==> src/rtl/sha1_pkg.sv <==
// rtl/sha1_pkg.sv - shared state encoding and block-layout constants for the SHA-1 padder
package sha1_pkg;

    typedef enum logic [2:0] {
        DATA,
        PAD80,
        ZERO,
        LEN_HI,
        LEN_LO
    } state_t;

    localparam int          BLOCK_WORDS     = 16;
    localparam logic [3:0]  LEN_WORD_HI_IDX = 4'd14;
    localparam logic [31:0] PAD_WORD        = 32'h8000_0000;

endpackage

==> src/rtl/sha1_byte_packer.sv <==
// rtl/sha1_byte_packer.sv - 8->32 big-endian byte packer with 0x80 pad insertion on the last byte
module sha1_byte_packer
    import sha1_pkg::*;
(
    input  logic        clk,
    input  logic        rst,
    input  logic        accept,
    input  logic [7:0]  byte_data,
    input  logic        last,
    output logic [31:0] word,
    output logic        word_valid,
    output logic        last_slot
);

    logic [31:0] acc;
    logic [1:0]  slot;

    assign last_slot  = (slot == 2'd3);
    assign word_valid = accept && (last_slot || last);

    // Bytes below the current slot are always zero in acc, so the pad only needs the 0x80 marker.
    always_comb begin
        word = acc;
        case (slot)
            2'd0:    word = {byte_data, (last ? PAD_WORD[31:8] : 24'h0)};
            2'd1:    word = {acc[31:24], byte_data, (last ? PAD_WORD[31:16] : 16'h0)};
            2'd2:    word = {acc[31:16], byte_data, (last ? PAD_WORD[31:24] : 8'h0)};
            default: word = {acc[31:8], byte_data};
        endcase
    end

    always_ff @(posedge clk or posedge rst) begin
        if (rst) begin
            acc  <= 32'h0;
            slot <= 2'd0;
        end else if (accept) begin
            if (word_valid) begin
                acc  <= 32'h0;
                slot <= 2'd0;
            end else begin
                acc  <= word;
                slot <= slot + 2'd1;
            end
        end
    end

endmodule

==> src/rtl/sha1_padder.sv <==
// rtl/sha1_padder.sv - byte-stream to padded 512-bit block word stream for sha1core
module sha1_padder
    import sha1_pkg::*;
#(
    parameter int LEN_W = 61
)
(
    input  logic        clk,
    input  logic        rst,
    input  logic        in_valid,
    input  logic [7:0]  in_data,
    input  logic        in_last,
    output logic        in_ready,
    input  logic        core_busy,
    output logic        wr,
    output logic [31:0] data,
    output logic        done
);

    localparam int WI_W = $clog2(BLOCK_WORDS);

    state_t            state;
    logic [LEN_W-1:0]  byte_cnt;
    logic [WI_W-1:0]   wi;
    logic [WI_W-1:0]   load_idx;
    logic              accept;
    logic              xfer;
    logic              can_load;
    logic [31:0]       pk_word;
    logic              pk_valid;
    logic              pk_last_slot;
    logic [63:0]       bitlen;

    assign accept   = in_valid && in_ready;
    assign xfer     = wr && !core_busy;
    assign can_load = !wr || xfer;
    // Block position the next loaded word will occupy once it transfers.
    assign load_idx = xfer ? wi + WI_W'(1) : wi;
    assign bitlen   = 64'({byte_cnt, 3'b000});

    sha1_byte_packer u_packer (
        .clk        (clk),
        .rst        (rst),
        .accept     (accept),
        .byte_data  (in_data),
        .last       (in_last),
        .word       (pk_word),
        .word_valid (pk_valid),
        .last_slot  (pk_last_slot)
    );

    always_ff @(posedge clk or posedge rst) begin
        if (rst) begin
            state    <= DATA;
            in_ready <= 1'b0;
            wr       <= 1'b0;
            data     <= 32'h0;
            done     <= 1'b0;
            byte_cnt <= '0;
            wi       <= '0;
        end else begin
            done <= 1'b0;
            if (xfer) begin
                wi <= wi + WI_W'(1);
            end
            if (accept) begin
                byte_cnt <= byte_cnt + LEN_W'(1);
            end
            case (state)
                DATA: begin
                    if (pk_valid) begin
                        wr       <= 1'b1;
                        data     <= pk_word;
                        in_ready <= 1'b0;
                        if (in_last) begin
                            state <= pk_last_slot ? PAD80 : ZERO;
                        end
                    end else if (xfer) begin
                        wr       <= 1'b0;
                        in_ready <= 1'b1;
                    end else if (!wr) begin
                        in_ready <= 1'b1;
                    end
                end
                PAD80: begin
                    if (can_load) begin
                        wr    <= 1'b1;
                        data  <= PAD_WORD;
                        state <= ZERO;
                    end
                end
                ZERO: begin
                    if (can_load) begin
                        wr <= 1'b1;
                        if (load_idx == LEN_WORD_HI_IDX) begin
                            data  <= bitlen[63:32];
                            state <= LEN_HI;
                        end else begin
                            data <= 32'h0;
                        end
                    end
                end
                LEN_HI: begin
                    if (can_load) begin
                        wr    <= 1'b1;
                        data  <= bitlen[31:0];
                        state <= LEN_LO;
                    end
                end
                LEN_LO: begin
                    if (xfer) begin
                        wr       <= 1'b0;
                        done     <= 1'b1;
                        byte_cnt <= '0;
                        state    <= DATA;
                    end
                end
                default: state <= DATA;
            endcase
        end
    end

endmodule

==> config.mk <==
export PLATFORM = ihp-sg13g2
export DESIGN_NAME = sha1_padder
export DESIGN_NICKNAME = d
export VERILOG_FILES = /design/src/rtl/sha1_pkg.sv /design/src/rtl/sha1_byte_packer.sv /design/src/rtl/sha1_padder.sv
export SDC_FILE = /design/constraint.sdc
export NUM_CORES = 1
export LEC_CHECK = 0
export BUFFER_PORTS_ARGS = -buffer_cell sg13g2_buf_4
export CAP_MARGIN = 20
export CELL_PAD_IN_SITES_DETAIL_PLACEMENT = 0
export CELL_PAD_IN_SITES_GLOBAL_PLACEMENT = 2
export CORE_ASPECT_RATIO = 0.5
export CORE_UTILIZATION = 42
export DETAILED_ROUTE_END_ITERATION = 7
export GPL_TIMING_DRIVEN = 1
export PLACE_DENSITY_LB_ADDON = 0.1
export SYNTH_ARGS = -nofsm -noshare
export SYNTH_HDL_FRONTEND = slang
export SYNTH_SLANG_ARGS = --single-unit
==> constraint.sdc <==
create_clock -name clk -period 7.3 [get_ports clk]
set_input_delay 2.19 -clock clk [delete_from_list [all_inputs] [get_ports clk]]
set_output_delay 2.19 -clock clk [all_outputs]
set_load 0.01 [all_outputs]
==> ihp-sg13g2_excerpts/config.mk <==
# From ihp-sg13g2/config.mk (excerpt)
# A value set with ?= is a default, which the design's own settings replace.
export DONT_USE_CELLS += \
sg13g2_lgcp_1 \
sg13g2_sighold \
sg13g2_slgcp_1 \
sg13g2_dfrbp_2
export MIN_ROUTING_LAYER    ?= Metal2
export MAX_ROUTING_LAYER    ?= Metal5
==> ihp-sg13g2_excerpts/tech.lef <==
# From ihp-sg13g2/lef/sg13g2_tech.lef (excerpt)
LAYER Metal1
  TYPE ROUTING ;
  DIRECTION HORIZONTAL ;
  PITCH 0.42 ;
  WIDTH 0.16 ;
END Metal1
LAYER Metal2
  TYPE ROUTING ;
  DIRECTION VERTICAL ;
  PITCH 0.48 ;
  WIDTH 0.20 ;
END Metal2
LAYER Metal3
  TYPE ROUTING ;
  DIRECTION HORIZONTAL ;
  PITCH 0.42 ;
  WIDTH 0.20 ;
END Metal3
LAYER Metal4
  TYPE ROUTING ;
  DIRECTION VERTICAL ;
  PITCH 0.48 ;
  WIDTH 0.20 ;
END Metal4
LAYER Metal5
  TYPE ROUTING ;
  DIRECTION HORIZONTAL ;
  PITCH 0.42 ;
  WIDTH 0.20 ;
END Metal5
# From ihp-sg13g2/lef/sg13g2_stdcell.lef (excerpt)
SITE CoreSite
  CLASS CORE ;
  SIZE 0.48 BY 3.78 ;
END CoreSite
==> ihp-sg13g2_excerpts/setRC.tcl <==
# From ihp-sg13g2/setRC.tcl (excerpt)
# Resistance in kohm and capacitance in pF, per um of wire. Final timing uses extracted values instead.
set_layer_rc -layer Metal2 -resistance 2.53519E-03 -capacitance 1.69121E-04
set_layer_rc -layer Metal3 -resistance 1.54329E-03 -capacitance 1.82832E-04
set_layer_rc -layer Metal4 -resistance 6.31424E-04 -capacitance 1.66454E-04
set_layer_rc -layer Metal5 -resistance 6.84051E-04 -capacitance 8.57431E-05
set_wire_rc -signal -resistance 2.07259E-03 -capacitance 1.73072E-04
set_wire_rc -clock -resistance 2.48603E-03 -capacitance 1.44812E-04
==> ihp-sg13g2_excerpts/cells.lib <==
/* Excerpt of the cell library that the flow read, with its values unchanged. It holds, for a
   selection of cell families, the type with the most instances after synthesis of the first run.
   Some cells of the worst setup path after synthesis of the first run are included. Some of that
   path's arcs have their delay table, in full. Other cells, attributes and tables are omitted. */
/* ihp-sg13g2/lib/sg13g2_stdcell_typ_1p20V_25C.lib */
library (sg13g2_stdcell_typ_1p20V_25C) {
  delay_model : table_lookup;
  capacitive_load_unit (1,pf);
  leakage_power_unit : "1pW";
  time_unit : "1ns";
  voltage_unit : "1V";
  nom_temperature : 25;
  nom_voltage : 1.2;
  operating_conditions (sg13g2_stdcell_typ_1p20V_25C) {
    process : 1;
    temperature : 25;
    voltage : 1.2;
  }
  lu_table_template (TIMING_DELAY_7x7ds1) {
    variable_1 : input_net_transition;
    variable_2 : total_output_net_capacitance;
  }
  cell (sg13g2_a21oi_1) {
    area : 9.072;
    cell_leakage_power : 114.477;
    pin (Y) {
      direction : "output";
      function : "!((A1*A2)+B1)";
      max_capacitance : 0.3;
    }
    pin (A1) {
      direction : "input";
      capacitance : 0.00301392;
      rise_capacitance : 0.00298592;
      fall_capacitance : 0.00304192;
    }
    pin (A2) {
      direction : "input";
      capacitance : 0.00304949;
      rise_capacitance : 0.00309582;
      fall_capacitance : 0.00300316;
    }
    pin (B1) {
      direction : "input";
      capacitance : 0.00287829;
      rise_capacitance : 0.0029488;
      fall_capacitance : 0.00280779;
    }
  }
  cell (sg13g2_buf_1) {
    area : 7.2576;
    pin (X) {
      direction : "output";
      function : "A";
      max_capacitance : 0.3;
      timing () {
        related_pin : "A";
        timing_sense : positive_unate;
        timing_type : combinational;
        cell_fall (TIMING_DELAY_7x7ds1) {
          index_1 ("0.0186, 0.0966, 0.174, 0.3294, 0.6408, 1.263, 2.5074");
          index_2 ("0.001, 0.0234, 0.039, 0.0648, 0.108, 0.18, 0.3");
          values ( \
            "0.0526983, 0.107891, 0.142774, 0.200168, 0.296146, 0.455843, 0.722237", \
            "0.0854813, 0.142136, 0.177085, 0.234525, 0.330515, 0.491617, 0.756459", \
            "0.105421, 0.163464, 0.198522, 0.256115, 0.352066, 0.511884, 0.778005", \
            "0.132725, 0.194589, 0.229552, 0.287209, 0.383192, 0.54323, 0.809102", \
            "0.16867, 0.237272, 0.27227, 0.32979, 0.425438, 0.585066, 0.851331", \
            "0.212305, 0.292907, 0.329177, 0.387075, 0.482603, 0.641712, 0.908017", \
            "0.262584, 0.362418, 0.402889, 0.463657, 0.559591, 0.719389, 0.985341" \
          );
        }
      }
    }
    pin (A) {
      direction : "input";
      capacitance : 0.00226339;
      rise_capacitance : 0.00229273;
      fall_capacitance : 0.00223405;
    }
  }
  cell (sg13g2_dfrbpq_1) {
    area : 48.9888;
    cell_leakage_power : 510.516;
    pin (Q) {
      direction : "output";
      function : "IQ";
      max_capacitance : 0.3;
    }
    pin (CLK) {
      direction : "input";
      capacitance : 0.00276968;
      rise_capacitance : 0.00296935;
      fall_capacitance : 0.00253673;
    }
    pin (D) {
      direction : "input";
      capacitance : 0.00141962;
      rise_capacitance : 0.00140953;
      fall_capacitance : 0.00142972;
    }
    pin (RESET_B) {
      direction : "input";
      capacitance : 0.00508666;
      rise_capacitance : 0.00509659;
      fall_capacitance : 0.00507838;
    }
    ff (IQ,IQN) {
      clear : "RESET_B'";
      clocked_on : "CLK";
      next_state : "D";
    }
  }
  cell (sg13g2_nand4_1) {
    area : 10.8864;
    pin (Y) {
      direction : "output";
      function : "!(A*B*C*D)";
      max_capacitance : 0.3;
      timing () {
        related_pin : "D";
        timing_sense : negative_unate;
        timing_type : combinational;
        cell_fall (TIMING_DELAY_7x7ds1) {
          index_1 ("0.0186, 0.0966, 0.174, 0.3294, 0.6408, 1.263, 2.5074");
          index_2 ("0.001, 0.0234, 0.039, 0.0648, 0.108, 0.18, 0.3");
          values ( \
            "0.0829563, 0.26089, 0.383439, 0.585524, 0.924268, 1.4886, 2.429", \
            "0.108794, 0.289985, 0.412895, 0.615797, 0.954387, 1.51909, 2.45905", \
            "0.1265, 0.313436, 0.436884, 0.639755, 0.978807, 1.54337, 2.48389", \
            "0.15249, 0.354015, 0.480567, 0.684932, 1.02435, 1.58912, 2.53059", \
            "0.187634, 0.422377, 0.557601, 0.77073, 1.11463, 1.68012, 2.62139", \
            "0.228723, 0.531543, 0.685669, 0.918641, 1.28188, 1.86062, 2.80524", \
            "0.284925, 0.693449, 0.885356, 1.15815, 1.56272, 2.18255, 3.1595" \
          );
        }
      }
    }
    pin (A) {
      direction : "input";
      capacitance : 0.00287103;
      rise_capacitance : 0.00290247;
      fall_capacitance : 0.00283958;
    }
    pin (B) {
      direction : "input";
      capacitance : 0.00301034;
      rise_capacitance : 0.00310698;
      fall_capacitance : 0.00291369;
    }
    pin (C) {
      direction : "input";
      capacitance : 0.00302907;
      rise_capacitance : 0.00313842;
      fall_capacitance : 0.00291972;
    }
    pin (D) {
      direction : "input";
      capacitance : 0.00299934;
      rise_capacitance : 0.00312127;
      fall_capacitance : 0.00287742;
    }
  }
  cell (sg13g2_nor2_1) {
    area : 7.2576;
    pin (Y) {
      direction : "output";
      function : "!(A+B)";
      max_capacitance : 0.3;
      timing () {
        related_pin : "A";
        timing_sense : negative_unate;
        timing_type : combinational;
        cell_rise (TIMING_DELAY_7x7ds1) {
          index_1 ("0.0186, 0.0966, 0.174, 0.3294, 0.6408, 1.263, 2.5074");
          index_2 ("0.001, 0.0234, 0.039, 0.0648, 0.108, 0.18, 0.3");
          values ( \
            "0.0419479, 0.172917, 0.262696, 0.410879, 0.65908, 1.07259, 1.76256", \
            "0.0656106, 0.20404, 0.294121, 0.442904, 0.691418, 1.10509, 1.79543", \
            "0.078468, 0.231196, 0.322426, 0.471306, 0.720053, 1.13415, 1.82326", \
            "0.0942048, 0.278964, 0.376611, 0.528871, 0.778382, 1.19248, 1.88214", \
            "0.113173, 0.354733, 0.468592, 0.635964, 0.89528, 1.31255, 2.0027", \
            "0.138483, 0.462657, 0.607311, 0.806095, 1.09842, 1.54006, 2.23976", \
            "0.171975, 0.607649, 0.801928, 1.06065, 1.41535, 1.92632, 2.68189" \
          );
        }
      }
    }
    pin (A) {
      direction : "input";
      capacitance : 0.00304068;
      rise_capacitance : 0.00301218;
      fall_capacitance : 0.00306918;
    }
    pin (B) {
      direction : "input";
      capacitance : 0.00291906;
      rise_capacitance : 0.00299277;
      fall_capacitance : 0.00284534;
    }
  }
  cell (sg13g2_o21ai_1) {
    area : 9.072;
    cell_leakage_power : 126.64;
    pin (Y) {
      direction : "output";
      function : "!((A1+A2)*B1)";
      max_capacitance : 0.3;
    }
    pin (A1) {
      direction : "input";
      capacitance : 0.00337155;
      rise_capacitance : 0.00346418;
      fall_capacitance : 0.00327892;
    }
    pin (A2) {
      direction : "input";
      capacitance : 0.0033406;
      rise_capacitance : 0.00352754;
      fall_capacitance : 0.00315366;
    }
    pin (B1) {
      direction : "input";
      capacitance : 0.00320963;
      rise_capacitance : 0.00329962;
      fall_capacitance : 0.00311964;
    }
  }
}
After elaboration in Yosys (flattened, before gate mapping)
Cells that the tools add are included.
{"block": "classes", "n_addsub": 3, "eq_ne": 17, "n_mux": 34, "n_reduce_logical": 16}
{"op": "$mux W32", "n": 6}
{"op": "$mux W61", "n": 3}
{"op": "$pmux W32 S4", "n": 1}
{"op": "$pmux W32 S3", "n": 1}
{"op": "$add A61 B1 Y61 const B", "n": 1}
{"op": "$mux W24", "n": 1}
{"op": "$mux W3", "n": 7}
{"op": "$mux W16", "n": 1}
{"op": "$pmux W3 S5", "n": 1}
{"op": "$ne A2 B2 Y1 const B", "n": 7}
{"op": "$mux W1", "n": 8}
{"op": "$mux W8", "n": 1}
{"op": "$reduce_and A7 Y1", "n": 1}
{"op": "$eq A3 B2 Y1 const B", "n": 2}
{"op": "$reduce_and A5 Y1", "n": 1}
{"op": "$add A4 B1 Y4 const B", "n": 1}
{"op": "$eq A2 B2 Y1 const B", "n": 2}
{"op": "$eq A4 B4 Y1 const B", "n": 1}
{"op": "$mux W2", "n": 2}
{"op": "$mux W4", "n": 1}
{"op": "$reduce_and A2 Y1", "n": 2}
{"op": "$reduce_bool A4 Y1", "n": 1}
{"op": "$eq A3 B1 Y1 const B", "n": 1}
{"op": "$eq A3 B3 Y1 const B", "n": 1}
{"op": "12 further kinds", "n": 16}
{"block": "word_totals", "register_bits": 137, "inputBits": 13, "wordCells": 79}

Depth between registers and ports, before layout
Gate-level depths: netlist of the first run.
{"block": "logic_depth", "word_depth": 7, "mapped_depth": 10, "depth_no_buf": 5}

Modules after synthesis
Synthesis of the first run repeated with hierarchy kept, for this count alone.
{"block": "hier_totals", "hier_cells": 791, "area_unflattened_um2": 13162.3}
{"module": "sha1_padder", "instances": 1, "cells_each": 600, "area_each_um2": 10252.9, "seq_area_each_um2": 5045.8}
{"module": "sha1_byte_packer", "instances": 1, "cells_each": 191, "area_each_um2": 2909.4, "seq_area_each_um2": 1273.7}

Worst setup path after synthesis of the first run
No wires, ideal clock.
{"block": "synth_path", "path_type": "input -> register", "startpoint": "input port in_valid", "endpoint": "register byte_cnt[51]", "arrival_time_ns": 3.177, "required_ns": 7.173, "slack_ns": 3.996, "stages": 8, "path_cell_list": "nand3_1 > buf_1 > nor2_1 > and4_1 > buf_2 > buf_4 > nand4_1 > a21oi_1"}
{"block": "synth_via", "elab_chain_len": 4}
{"item": "start: declaration", "line_no": "sha1_padder.sv:10", "rtl": "input logic in_valid,"}
{"item": "$logic_and A1 B1 Y1 (*)", "line_no": "sha1_padder.sv:34", "rtl": "assign accept = in_valid && in_ready;"}
{"item": "$mux W61 (*)", "line_no": "sha1_padder.sv:66", "rtl": "if (accept) begin"}
{"item": "$mux W61", "line_no": "sha1_padder.sv:111", "rtl": "if (xfer) begin"}
{"item": "$mux W61 (*)", "line_no": "sha1_padder.sv:69", "rtl": "case (state)"}
{"item": "end signal: assignment", "line_no": "sha1_padder.sv:67", "rtl": "byte_cnt <= byte_cnt + LEN_W'(1);"}
{"item": "end: declaration", "line_no": "sha1_padder.sv:23", "rtl": "logic [LEN_W-1:0] byte_cnt;"}
Mark *: on every way between the ends. The rest lies on a longest branch, timed or not.
A chain may end at the register's enable or synchronous reset.

Worst setup path after layout of the first run
{"block": "layout_path", "startpoint": "input port in_valid", "endpoint": "register byte_cnt[60]"}
The elaborated chain is that of the path after synthesis.

Use of the excerpt's cells after synthesis of the first run
{"cell_type": "dfrbpq_1", "n": 129, "area_um2": 6319.6}
{"cell_type": "o21ai_1", "n": 82, "area_um2": 743.9}
{"cell_type": "a21oi_1", "n": 60, "area_um2": 544.3}
{"cell_type": "nor2_1", "n": 52, "area_um2": 377.4}
{"cell_type": "buf_1", "n": 47, "area_um2": 341.1}
{"cell_type": "nand4_1", "n": 35, "area_um2": 381.0}
{"cell_type": "types not in the excerpt (27)", "n": 361, "area_um2": 3988.5}
{"cell_type": "all cells", "n": 766, "area_um2": 12695.8}

Slew, load and delay along the worst setup path after synthesis of the first run
No wires, ideal clock.
{"block": "synth_path_start", "path_type": "input -> register", "port_arrival_ns": 2.1900}
{"cell_type": "nand3_1", "pins": "C -> Y", "edges": "rise -> fall", "input_transition_ns": 0.0000, "fanout": 1, "output_load_pF": 0.0022, "cell_delay_ns": 0.0584, "out_arrival_ns": 2.2484}
{"cell_type": "buf_1", "pins": "A -> X", "edges": "fall -> fall", "input_transition_ns": 0.0549, "fanout": 5, "output_load_pF": 0.0226, "cell_delay_ns": 0.1217, "out_arrival_ns": 2.3701}
{"cell_type": "nor2_1", "pins": "A -> Y", "edges": "fall -> rise", "input_transition_ns": 0.0776, "fanout": 8, "output_load_pF": 0.0263, "cell_delay_ns": 0.2133, "out_arrival_ns": 2.5834}
{"cell_type": "and4_1", "pins": "C -> X", "edges": "rise -> rise", "input_transition_ns": 0.2314, "fanout": 1, "output_load_pF": 0.0027, "cell_delay_ns": 0.2045, "out_arrival_ns": 2.7878}
{"cell_type": "buf_2", "pins": "A -> X", "edges": "rise -> rise", "input_transition_ns": 0.0405, "fanout": 5, "output_load_pF": 0.0161, "cell_delay_ns": 0.0898, "out_arrival_ns": 2.8776}
{"cell_type": "buf_4", "pins": "A -> X", "edges": "rise -> rise", "input_transition_ns": 0.0450, "fanout": 10, "output_load_pF": 0.0312, "cell_delay_ns": 0.1098, "out_arrival_ns": 2.9874}
{"cell_type": "nand4_1", "pins": "D -> Y", "edges": "rise -> fall", "input_transition_ns": 0.0486, "fanout": 1, "output_load_pF": 0.0030, "cell_delay_ns": 0.1089, "out_arrival_ns": 3.0963}
{"cell_type": "a21oi_1", "pins": "A2 -> Y", "edges": "fall -> rise", "input_transition_ns": 0.0832, "fanout": 1, "output_load_pF": 0.0014, "cell_delay_ns": 0.0808, "out_arrival_ns": 3.1771}
{"block": "synth_path_end", "arrival_time_ns": 3.1771, "required_ns": 7.1729, "slack_ns": 3.9959}

==> results of run 1 <==
[registers in the layout, summed over array words and instances (netlist names)]
name,count
byte_cnt,61
data,32
done,1
in_ready,1
state,3
u_packer.acc,24
u_packer.slot,2
wi,4
wr,1
[logic make-up after synthesis]
family                 count (synthesis)  synth area share, %
XOR/XNOR                              30                 3.43
buffers and inverters                108                 6.92
AND/OR/NAND/NOR                      271                 20.2
multiplexers                          29                 4.14
flip-flops                           129                 49.8
AO/OA/AOI/OAI                        199                 15.5
[stage by stage]
step           total power, mW  worst slack, ns  utilization, %  instances
2_1_floorplan             1.50             2.70               -        766
3_3_place_gp              1.68             3.34            44.7        820
3_5_place_dp              1.68             3.30            44.7        820
4_1_cts                   2.60             3.69            49.8        870
5_1_grt                   2.69             3.51            49.8        870
6_report                  2.59             3.66            49.8        870
[worst max path at each step]
stage,start,end,slack (ns),depth (start not counted)
after floorplan,rst,byte_cnt[0],2.70,1
after global placement,in_valid,byte_cnt[34],3.34,8
after detailed placement,in_valid,byte_cnt[34],3.30,8
after CTS,in_valid,byte_cnt[60],3.69,8
after global routing,in_valid,byte_cnt[60],3.51,8
final,in_valid,byte_cnt[60],3.66,8
[power groups by stage]
stage               combinational (mW)  sequential, mW  clock [mW]
floorplan                        0.283            1.22           0
global placement                 0.449            1.23           0
detailed placement               0.451            1.23           0
CTS                              0.452            1.22       0.923
global route                     0.500            1.23       0.961
finish                           0.448            1.22       0.921
[layout by cell type, fill, tap and decap left out]
| cell | instances |
|---|---|
| xor2_1 | 18 |
| nand4_1 | 35 |
| nand2_1 | 54 |
| nor2_1 | 52 |
| o21ai_1 | 82 |
| buf_16 | 16 |
| inv_1 | 42 |
| nand2b_1 | 11 |
| a221oi_1 | 12 |
| nor4_1 | 3 |
| a21oi_1 | 60 |
| a21oi_2 | 3 |
| or3_1 | 16 |
| nand3_1 | 25 |
| and4_1 | 10 |
| xnor2_1 | 12 |
| a22oi_1 | 37 |
| dfrbpq_1 | 129 |
| buf_1 | 74 |
| a21o_1 | 5 |
| mux2_1 | 29 |
| or4_1 | 1 |
| nor3_1 | 7 |
| nand3b_1 | 7 |
| nor4_2 | 3 |
| buf_4 | 47 |
| or2_1 | 4 |
| buf_8 | 33 |
| nor2b_1 | 13 |
| or3_2 | 5 |
| and3_1 | 6 |
| and2_1 | 19 |
[per-layer routing]
layer	wire length, um	global-route usage (%)	share of wire [%]
Metal4	243	0	0.86
Metal3	14700	15.9	52
Metal5	7	0	0.025
Metal2	13200	18.6	47
[cell usage after synthesis (2+ instances only)]
master      n
buf_8       3
and3_1      6
buf_2      12
nand4_1    35
buf_1      47
nor3_1      7
a21o_1      5
nand3b_1    7
a22oi_1    37
buf_16      2
xnor2_1    12
and4_1     10
or3_2       5
and2_1     19
a221oi_1   12
nor2_1     52
nand2b_1   11
a21oi_1    60
xor2_1     18
dfrbpq_1  129
nor4_2      3
or3_1      16
inv_1      41
or2_1       4
o21ai_1    82
nand3_1    25
nor2b_1    13
nand2_1    54
nor4_1      3
buf_4       3
mux2_1     29
a21oi_2     3
[tightest hold or removal path, cell delays in order (launching register included)]
cell	delay (ns)
dfrbpq_1	0.17
nand2_1	0.04
o21ai_1	0.04
[final cells by class]
type,instances,share of cell area [%]
repair buffers,121,8.25
multi-input cells,529,37.2
flip-flops and latches,129,42.8
clock buffers,49,10.2
inverters,41,1.51
clock inverters,1,0.0369
==> flow_metrics.py, run 1 <==
metrics = {
    "route": {
        "drt_iter0_markers": 325,
        "ant_nets": 0,
        "num_vias": 5768,
        "drt_wl_total_mm": 28.1,
        "drc": 0,
        "drt-pass1-iter-count": 4,
        "wl_per_cell_um": 32.3,
        "viasPerCell": 6.63,
    },
    "timing": {
        "period_needed_ns": 3.64,
        "hold_slack_ns": 0.287,
        "tns_ns": 0,
        "max_slew_margin_pct": 82.1,
        "hold_viol": 0,
        "fmax_mhz": 275,
        "drv_fanout": 1,
        "rsz0062_at_grt": "no",
        "period_share_pct": 49.9,
        "slew_violations": 0,
        "setup_violations": 0,
        "worstMarginPinSlew_ns": 0.449,
        "finClkSkew_ns": 0.00788,
    },
    "floorplan": {
        "die_w_um": 281,
        "rows": 32,
        "pin_count": 48,
        "start_util_pct": 42.8,
        "fp.coreArea_um2": 29700,
        "dieHeight_um": 158,
        "die-area_um2": 44400,
        "taps": 0,
    },
    "global_route": {
        "antenna_found_initial": 0,
        "grt_overflow": 0,
        "grt_max_degree": 17,
        "track_usage_pct": 8.57,
        "grt_pass1_vias": 6136,
        "grt_pass1_wl_mm": 43.2,
    },
    "setup_path": {
        "crit_path_start_kind": "input port",
        "critical-path-slowest-cell": "nor4_2",
        "slowest_delay_ns": 0.40,
        "reg2reg_depth": 7,
        "end_kind": "flop",
        "crit_buf_inv": 3,
        "cp_max_fo": 8,
        "crit_arrival_ns": 3.87,
        "crit_path_cell_trace": "buf_4, nand3_1, nor4_2, nand3_1, buf_1, buf_1, or3_1, a21oi_1",
        "crit_required_ns": 7.53,
        "crit_type": "in -> reg",
        "crit_family": "simple AND/OR/NAND/NOR gates",
        "reg2reg_slack_ns": 5.28,
        "reg2reg_from": "byte_cnt[1]",
        "rr_endpoint": "byte_cnt[60]",
    },
    "worst_hold_path": {
        "min_path_type": "reg -> reg",
        "min_from": "u_packer.acc[9]",
        "holdPathStages": 2,
        "holdPathEnd": "u_packer.acc[9]",
    },
    "power": {
        "total_switching_power_mw": 0.591,
        "p_comb_share_pct": 17.3,
        "switching_share_pct": 22.8,
        "power_density_nw_per_um2": 175,
        "seqPwrFrac_pct": 47.1,
        "p_leak_nw": 1020,
        "ir_worst_vdd_v": 0.00290,
        "p_clk_share_pct": 35.6,
        "intPower_mw": 2.00,
    },
    "clock_network": {
        "cts_hold_buf": 0,
        "htree_levels": 5,
        "cts_tree": "built",
        "cts_setup_buffers": 0,
        "clock_latency_ns": 0.37,
        "cts_inserted_buffers": 49,
        "cts_sinks": 129,
        "cts_root_buffer": "buf_8",
        "clk_path_buf_depth": 3,
        "cts_resized": 0,
        "clk_pin_slew_ns": 0.02,
    },
    "finish": {
        "multi_input_area_um2": 5500,
        "fin_nets": 884,
        "drive_gt1_share_pct": 12.3,
        "diodes": 0,
        "fill_cells": 1715,
        "fin_area_um2": 14800,
        "synthToLayoutAreaGrowth_pct": 16.3,
        "regArea_um2": 6320,
    },
    "place": {
        "place_congestion": 0.455,
        "port_buffers": 47,
        "dp_hpwl_mm": 21.6,
        "placed_cell_area_um2": 13300,
    },
    "synthesis": {
        "yosysTopAreaCell": "dfrbpq_1",
        "postSynthAreaPerCell_um2": 16.6,
        "ys_seq_elements": 129,
        "yosys_warnings": 1,
        "synthCells": 766,
        "synth_top_area_share_pct": 49.8,
        "syn_area_um2": 12700,
        "ys_types": 33,
        "yosysSeqAreaShare_pct": 49.8,
        "ys.flop_type": "dfrbpq_1",
        "synth_area_leaders": "dfrbpq_1 (50%), o21ai_1 (5.9%), a21oi_1 (4.3%)",
        "syn-num-nets": 779,
    },
    "outcome": {
        "violations": "fanout limit",
        "status": "finished, violations left",
    },
    "flow_run": {
        "maxCapViolations": 0,
    },
}
No activity file was read; power rests on OpenSTA's default activity.
==> run 2, diff against run 1 <==
--- a/config.mk
+++ b/config.mk
@@ -5,12 +5,13 @@
 export SDC_FILE = /design/constraint.sdc
 export NUM_CORES = 1
 export LEC_CHECK = 0
+export ABC_AREA = 1
 export BUFFER_PORTS_ARGS = -buffer_cell sg13g2_buf_4
 export CAP_MARGIN = 20
 export CELL_PAD_IN_SITES_DETAIL_PLACEMENT = 0
 export CELL_PAD_IN_SITES_GLOBAL_PLACEMENT = 2
 export CORE_ASPECT_RATIO = 0.5
-export CORE_UTILIZATION = 42
+export CORE_UTILIZATION = 36
 export DETAILED_ROUTE_END_ITERATION = 7
 export GPL_TIMING_DRIVEN = 1
 export PLACE_DENSITY_LB_ADDON = 0.1
==> constraint.sdc (replaced) <==
create_clock -name clk -period 3.18 [get_ports clk]
set_input_delay 0.954 -clock clk [delete_from_list [all_inputs] [get_ports clk]]
set_output_delay 0.954 -clock clk [all_outputs]
set_load 0.01 [all_outputs]
==> run 2 against run 1 <==
The run still ends with fanout limit unresolved. Sequential share of layout area is 1.1 points higher. Core utilization is 4.8 points lower. Critical path depth is 9 higher. Count of clock-buffer cells in the layout stayed put. Power grew to 2.6 times the previous value. Synthesized cell count is 4.8% higher. Routed wire length is 2.6% higher. Die area is 7.8% higher. Global-route usage is 0.39 points lower. First-iteration DRC count is 28% lower. Critical path type unchanged. Largest power group unchanged.
==> flow_metrics.py, run 2 <==
metrics = {
    "power": {
        "power_mw": 6.70,
        "p_leak_nw": 1180,
        "ir_worst_vdd_v": 0.00685,
        "power_density_nw_per_um2": 465,
    },
    "timing": {
        "rsz0062_at_grt": "no",
        "finClkSkew_ns": 0.00791,
        "tns_ns": 0,
        "drv_fanout": 1,
        "fin_ws_ns": 0.565,
        "setup_violations": 0,
        "slew_violations": 0,
        "hold_slack_ns": 0.287,
        "hold_viol": 0,
        "max_slew_margin_pct": 83.2,
        "worstMarginPinSlew_ns": 0.422,
        "period_needed_ns": 2.61,
        "period_share_pct": 82.2,
        "fmax_mhz": 382,
    },
    "synthesis": {
        "yosysSeqAreaShare_pct": 53.1,
        "yosysTopAreaCell": "dfrbpq_1",
        "ys_seq_elements": 129,
        "synthTopCellsByCount": "dfrbpq_1 (129), inv_1 (127), nand2_1 (98), nor2_1 (82), o21ai_1 (58)",
        "ys.flop_type": "dfrbpq_1",
        "yosys_warnings": 1,
        "synth.most_common_cell": "dfrbpq_1",
        "syn-num-nets": 816,
        "postSynthAreaPerCell_um2": 14.8,
        "synth_area_leaders": "dfrbpq_1 (53%), nand2_1 (6.0%), inv_1 (5.8%)",
        "synth_top_area_share_pct": 53.1,
        "syn_area_um2": 11900,
        "ys_types": 28,
        "synthCells": 803,
    },
    "worst_hold_path": {
        "min_from": "wi[3]",
        "holdPathStages": 1,
        "min_path_type": "reg -> reg",
        "holdPathEnd": "wi[3]",
    },
    "finish": {
        "utilization_pct": 45.0,
        "fin_nets": 955,
        "top_regs": "byte_cnt: 61 flops, data: 32 flops, u_packer.acc: 24 flops",
        "synthToLayoutAreaGrowth_pct": 20.9,
        "largest_reg_flops": 61,
        "fill_cells": 1969,
        "final_cell_mix": "dfrbpq_1 (129), inv_1 (127), nand2_1 (98)",
        "drive_gt1_share_pct": 13.2,
        "fin_area_um2": 14400,
        "diodes": 0,
        "finalNonFillerCells": 941,
        "largest-register": "byte_cnt",
        "final_common_cell": "dfrbpq_1",
    },
    "clock_network": {
        "cts_tree": "built",
        "cts_setup_buffers": 0,
        "htree_levels": 5,
        "cts_hold_buf": 0,
        "cts_root_buffer": "buf_8",
        "cts_resized": 0,
        "clock_latency_ns": 0.37,
        "cts_sinks": 129,
        "cts_inserted_buffers": 49,
        "clk_pin_slew_ns": 0.02,
        "clk_path_buf_depth": 3,
    },
    "place": {
        "place_congestion": 0.444,
        "dp_hpwl_mm": 22.7,
        "pre_cts_ws_ns": 0.211,
        "placed_cell_area_um2": 12900,
        "place_inst": 891,
        "port_buffers": 47,
    },
    "floorplan": {
        "die-area_um2": 47800,
        "dieHeight_um": 164,
        "die_w_um": 292,
        "fp.coreArea_um2": 32000,
        "taps": 0,
        "start_util_pct": 37.2,
        "pin_count": 48,
        "rows": 33,
    },
    "setup_path": {
        "reg2reg_slack_ns": 0.95,
        "critical-path-slowest-cell": "nand3_1",
        "crit_required_ns": 3.43,
        "crit_type": "in -> reg",
        "reg2reg_from": "in_ready",
        "path_common_cell": "nor2_2",
        "cp_max_fo": 5,
        "end_kind": "flop",
        "reg2reg_depth": 16,
        "crit_arrival_ns": 2.86,
        "slowest_delay_ns": 0.25,
        "rr_endpoint": "byte_cnt[60]",
        "crit_path_start_kind": "input port",
        "crit_path_cell_trace": "buf_4, nand3_1, nor3_2, nand4_1, buf_1, nor2_2, nand2_2, nor2_2, nand2_2, nor4_2, nand3_1, nor2_2, nand2_2, nor2_2, nand3_1, nand2_1, nor2_1",
    },
    "global_route": {
        "grt_pass1_wl_mm": 44.1,
        "grt_overflow": 0,
        "grt_pass1_vias": 6237,
        "antenna_found_initial": 0,
        "track_usage_pct": 8.17,
        "grt_max_degree": 17,
    },
    "route": {
        "wl_per_cell_um": 30.6,
        "drt_wl_total_mm": 28.8,
        "drt-pass1-iter-count": 4,
        "drc": 0,
        "num_vias": 5863,
        "ant_nets": 0,
        "viasPerCell": 6.23,
        "drt_iter0_markers": 235,
    },
    "outcome": {
        "status": "finished, violations left",
        "violations": "fanout limit",
    },
    "flow_run": {
        "maxCapViolations": 0,
    },
}
## run 2: cell count changes after synthesis, moves of 17 or more
cell,before,now
nor2_1,52,82
o21ai_1,82,58
nand3_1,25,50
nand4_1,35,10
inv_1,41,127
mux2_1,29,0
xor2_1,18,1
a21oi_1,60,31
nor3_1,7,54
nand2_1,54,98
## run 2: where the power goes
group,switching (mW),internal [mW],total [mW]
logic,1.03,0.573,1.61
clock network,0.614,1.49,2.10
registers,0.181,2.81,2.99
## run 2: kinds of logic after synthesis
| kind of cell | Yosys count | synth area share, % |
|---|---|---|
| buffers and inverters | 166 | 8.19 |
| AOI/OAI and AO/OA | 157 | 13.7 |
| and+or+nand+nor | 346 | 24.5 |
| DFF | 129 | 53.1 |
| xor gates and xnor gates | 5 | 0.609 |
## run 2: final cells by class
| cell class | instances | area (um^2) | share of cell area, % |
|---|---|---|---|
| sequential | 129 | 6320 | 43.9 |
| multi-input combinational | 508 | 4620 | 32.0 |
| clock buffer | 49 | 1500 | 10.4 |
| timing repair buffer | 123 | 1240 | 8.60 |
| inverter | 131 | 722 | 5.01 |
| clock inverter | 1 | 5.44 | 0.0378 |
## run 2: critical path, delay by kind of cell
family,cells,cell delay (ns)
buffers and inverters,2,0.22
and+or+nand+nor,15,1.67
## run 2: worst max path at each step
stage,depth (start not counted),start,end
finish,17,in_valid,byte_cnt[60]
global route,17,in_valid,byte_cnt[60]
detailed placement,17,in_valid,byte_cnt[60]
CTS,17,in_valid,byte_cnt[60]
global placement,14,in_valid,byte_cnt[53]
floorplan,11,in_valid,byte_cnt[45]
## run 2: metal layers
metal	wire [um]	part of all wire [%]	global-route usage (%)
Metal5	0	0	0
Metal4	380	1.3	0
Metal3	15200	53	15.6
Metal2	13300	46	17.1
==> run 3, diff against run 2 <==
--- a/config.mk
+++ b/config.mk
@@ -11,7 +11,7 @@
 export CELL_PAD_IN_SITES_DETAIL_PLACEMENT = 0
 export CELL_PAD_IN_SITES_GLOBAL_PLACEMENT = 2
 export CORE_ASPECT_RATIO = 0.5
-export CORE_UTILIZATION = 36
+export CORE_UTILIZATION = 39
 export DETAILED_ROUTE_END_ITERATION = 7
 export GPL_TIMING_DRIVEN = 1
 export PLACE_DENSITY_LB_ADDON = 0.1
==> constraint.sdc (replaced) <==
create_clock -name clk -period 2.5 [get_ports clk]
set_input_delay 0.75 -clock clk [delete_from_list [all_inputs] [get_ports clk]]
set_output_delay 0.75 -clock clk [all_outputs]
set_load 0.01 [all_outputs]
==> run 3 against run 2 <==
The flow still finishes with violations (fanout limit). Routed wire length is 1.3% lower. First-iteration DRC count is 45% higher. Power is 27% higher. Combinational power is 25% higher. Non-clock buffer count is 30 higher. Die area is 6.4% lower.
==> flow_metrics.py, run 3 (synthesis results as in run 2) <==
metrics = {
    "outcome": {
        "status": "finished, violations left",
        "violations": "fanout limit",
    },
    "setup_path": {
        "crit_type": "in -> reg",
        "crit_path_cell_trace": "buf_4, nand3_1, nor3_2, nand4_1, buf_4, nor3_2, nand4_1, buf_4, nor2_2, nand4_1, nor3_1, nand2_1, nor2b_1, xnor2_1, nor2_1",
        "crit_arrival_ns": 2.37,
        "end_kind": "flop",
        "slowest_delay_ns": 0.16,
        "crit_path_start_kind": "input port",
        "crit_required_ns": 2.74,
        "cp_max_fo": 3,
        "critical-path-slowest-cell": "nor3_1",
    },
    "route": {
        "metal4_length_um": 224,
        "wl_metal2_mm": 13.6,
        "top_layer": "Metal4",
        "viasPerCell": 6.06,
        "drt-pass1-iter-count": 4,
        "drt_wl_total_mm": 28.5,
        "wl_metal3_mm": 14.7,
        "drt_iter0_markers": 341,
        "wl_per_cell_um": 29.3,
        "num_vias": 5885,
        "ant_nets": 0,
        "drc": 0,
    },
    "clock_network": {
        "cts_resized": 0,
        "cts_sinks": 129,
        "cts_setup_buffers": 0,
        "cts_inserted_buffers": 49,
        "cts_hold_buf": 0,
        "cts_tree": "built",
        "htree_levels": 5,
        "cts_root_buffer": "buf_8",
        "clk_path_buf_depth": 3,
        "clk_pin_slew_ns": 0.02,
        "clock_latency_ns": 0.37,
    },
    "finish": {
        "fin_area_um2": 14700,
        "finalNonFillerCells": 971,
        "top_regs": "byte_cnt: 61 flops, data: 32 flops, u_packer.acc: 24 flops",
        "multi_input_area_um2": 4620,
        "drive_gt1_share_pct": 13.7,
        "regArea_um2": 6320,
        "fin_nets": 985,
        "synthToLayoutAreaGrowth_pct": 23.2,
        "final_common_cell": "dfrbpq_1",
        "diodes": 0,
        "largest-register": "byte_cnt",
        "fill_cells": 1785,
        "utilization_pct": 49.2,
        "final_cell_mix": "dfrbpq_1 (129), inv_1 (127), nand2_1 (98)",
        "largest_reg_flops": 61,
    },
    "global_route": {
        "antenna_found_initial": 0,
        "grt_max_degree": 17,
        "track_usage_pct": 8.61,
        "grt_pass1_vias": 6313,
        "grt_overflow": 0,
        "grt_pass1_wl_mm": 44.4,
    },
    "flow_run": {
        "maxCapViolations": 0,
    },
    "power": {
        "power_density_nw_per_um2": 579,
        "p_leak_nw": 1030,
        "ir_worst_vdd_v": 0.00614,
    },
    "place": {
        "place_inst": 921,
        "port_buffers": 47,
        "dp_hpwl_mm": 22.3,
        "placed_cell_area_um2": 13200,
        "pre_cts_ws_ns": -0.0197,
        "place_congestion": 0.453,
    },
    "floorplan": {
        "rows": 32,
        "die-area_um2": 44700,
        "start_util_pct": 39.9,
        "die_w_um": 282,
        "taps": 0,
        "fp.coreArea_um2": 29800,
        "pin_count": 48,
        "dieHeight_um": 159,
    },
    "timing": {
        "period_share_pct": 85.1,
        "tns_ns": 0,
        "setup_violations": 0,
        "drv_fanout": 1,
        "worstMarginPinSlew_ns": 0.436,
        "hold_viol": 0,
        "finClkSkew_ns": 0.00514,
        "slew_violations": 0,
        "fin_ws_ns": 0.374,
        "max_slew_margin_pct": 82.6,
        "rsz0062_at_grt": "no",
        "fmax_mhz": 470,
        "period_needed_ns": 2.13,
    },
    "worst_hold_path": {
        "min_path_type": "reg -> reg",
    },
}
==> run 3: changes by cell type in the layout (fill, tap and decap cells not counted), sizes merged <==
cell  delta
buf     +30
==> run 3: metrics by stage <==
step / power (mW) / hold slack [ns]
after floorplan: 4.89 / 0.260
after global placement: 5.84 / 0.276
after detailed placement: 5.86 / 0.273
after CTS: 8.55 / 0.282
after global routing: 8.94 / 0.298
final: 8.50 / 0.279
==> run 3: layout make-up <==
class,count,share of cell area [%]
clock buffers,49,10.2
inverters,131,4.92
repair buffers,153,10.3
multi-input cells,508,31.5
flip-flops and latches,129,43.1
clock inverters,1,0.0371
==> run 3: worst paths after layout <==
kind                        startpoint            to  slack, ns  cells after the start
min in group asynchronous          rst  byte_cnt[40]       0.71                      2
max in group asynchronous          rst      data[19]       1.24                      5
min                              wi[3]         wi[3]       0.28                      1
min reg2reg                      wi[3]         wi[3]       0.28                      1
max reg2reg                byte_cnt[0]  byte_cnt[53]       0.60                     14
max                           in_valid  byte_cnt[53]       0.37                     15
==> run 3: worst max-delay path: cells and delay by family <==
kind          cells  cell delay, ns
xor+xnor          1            0.12
buf+inv           3            0.30
simple gates     11            1.22
==> run 3: report_power, final <==
group / switching [mW] / internal, mW
Sequential: 0.228 / 3.57
Clock: 0.778 / 1.89
Combinational: 1.26 / 0.759
Total: 2.27 / 6.22
==> run 3: routing by layer <==
layer / up-vias / track usage [%]
Metal5: - / 0
Metal4: 0 / 0
Metal3: 59 / 16.1
Metal2: 2704 / 18.5
Metal1: 3122 / -
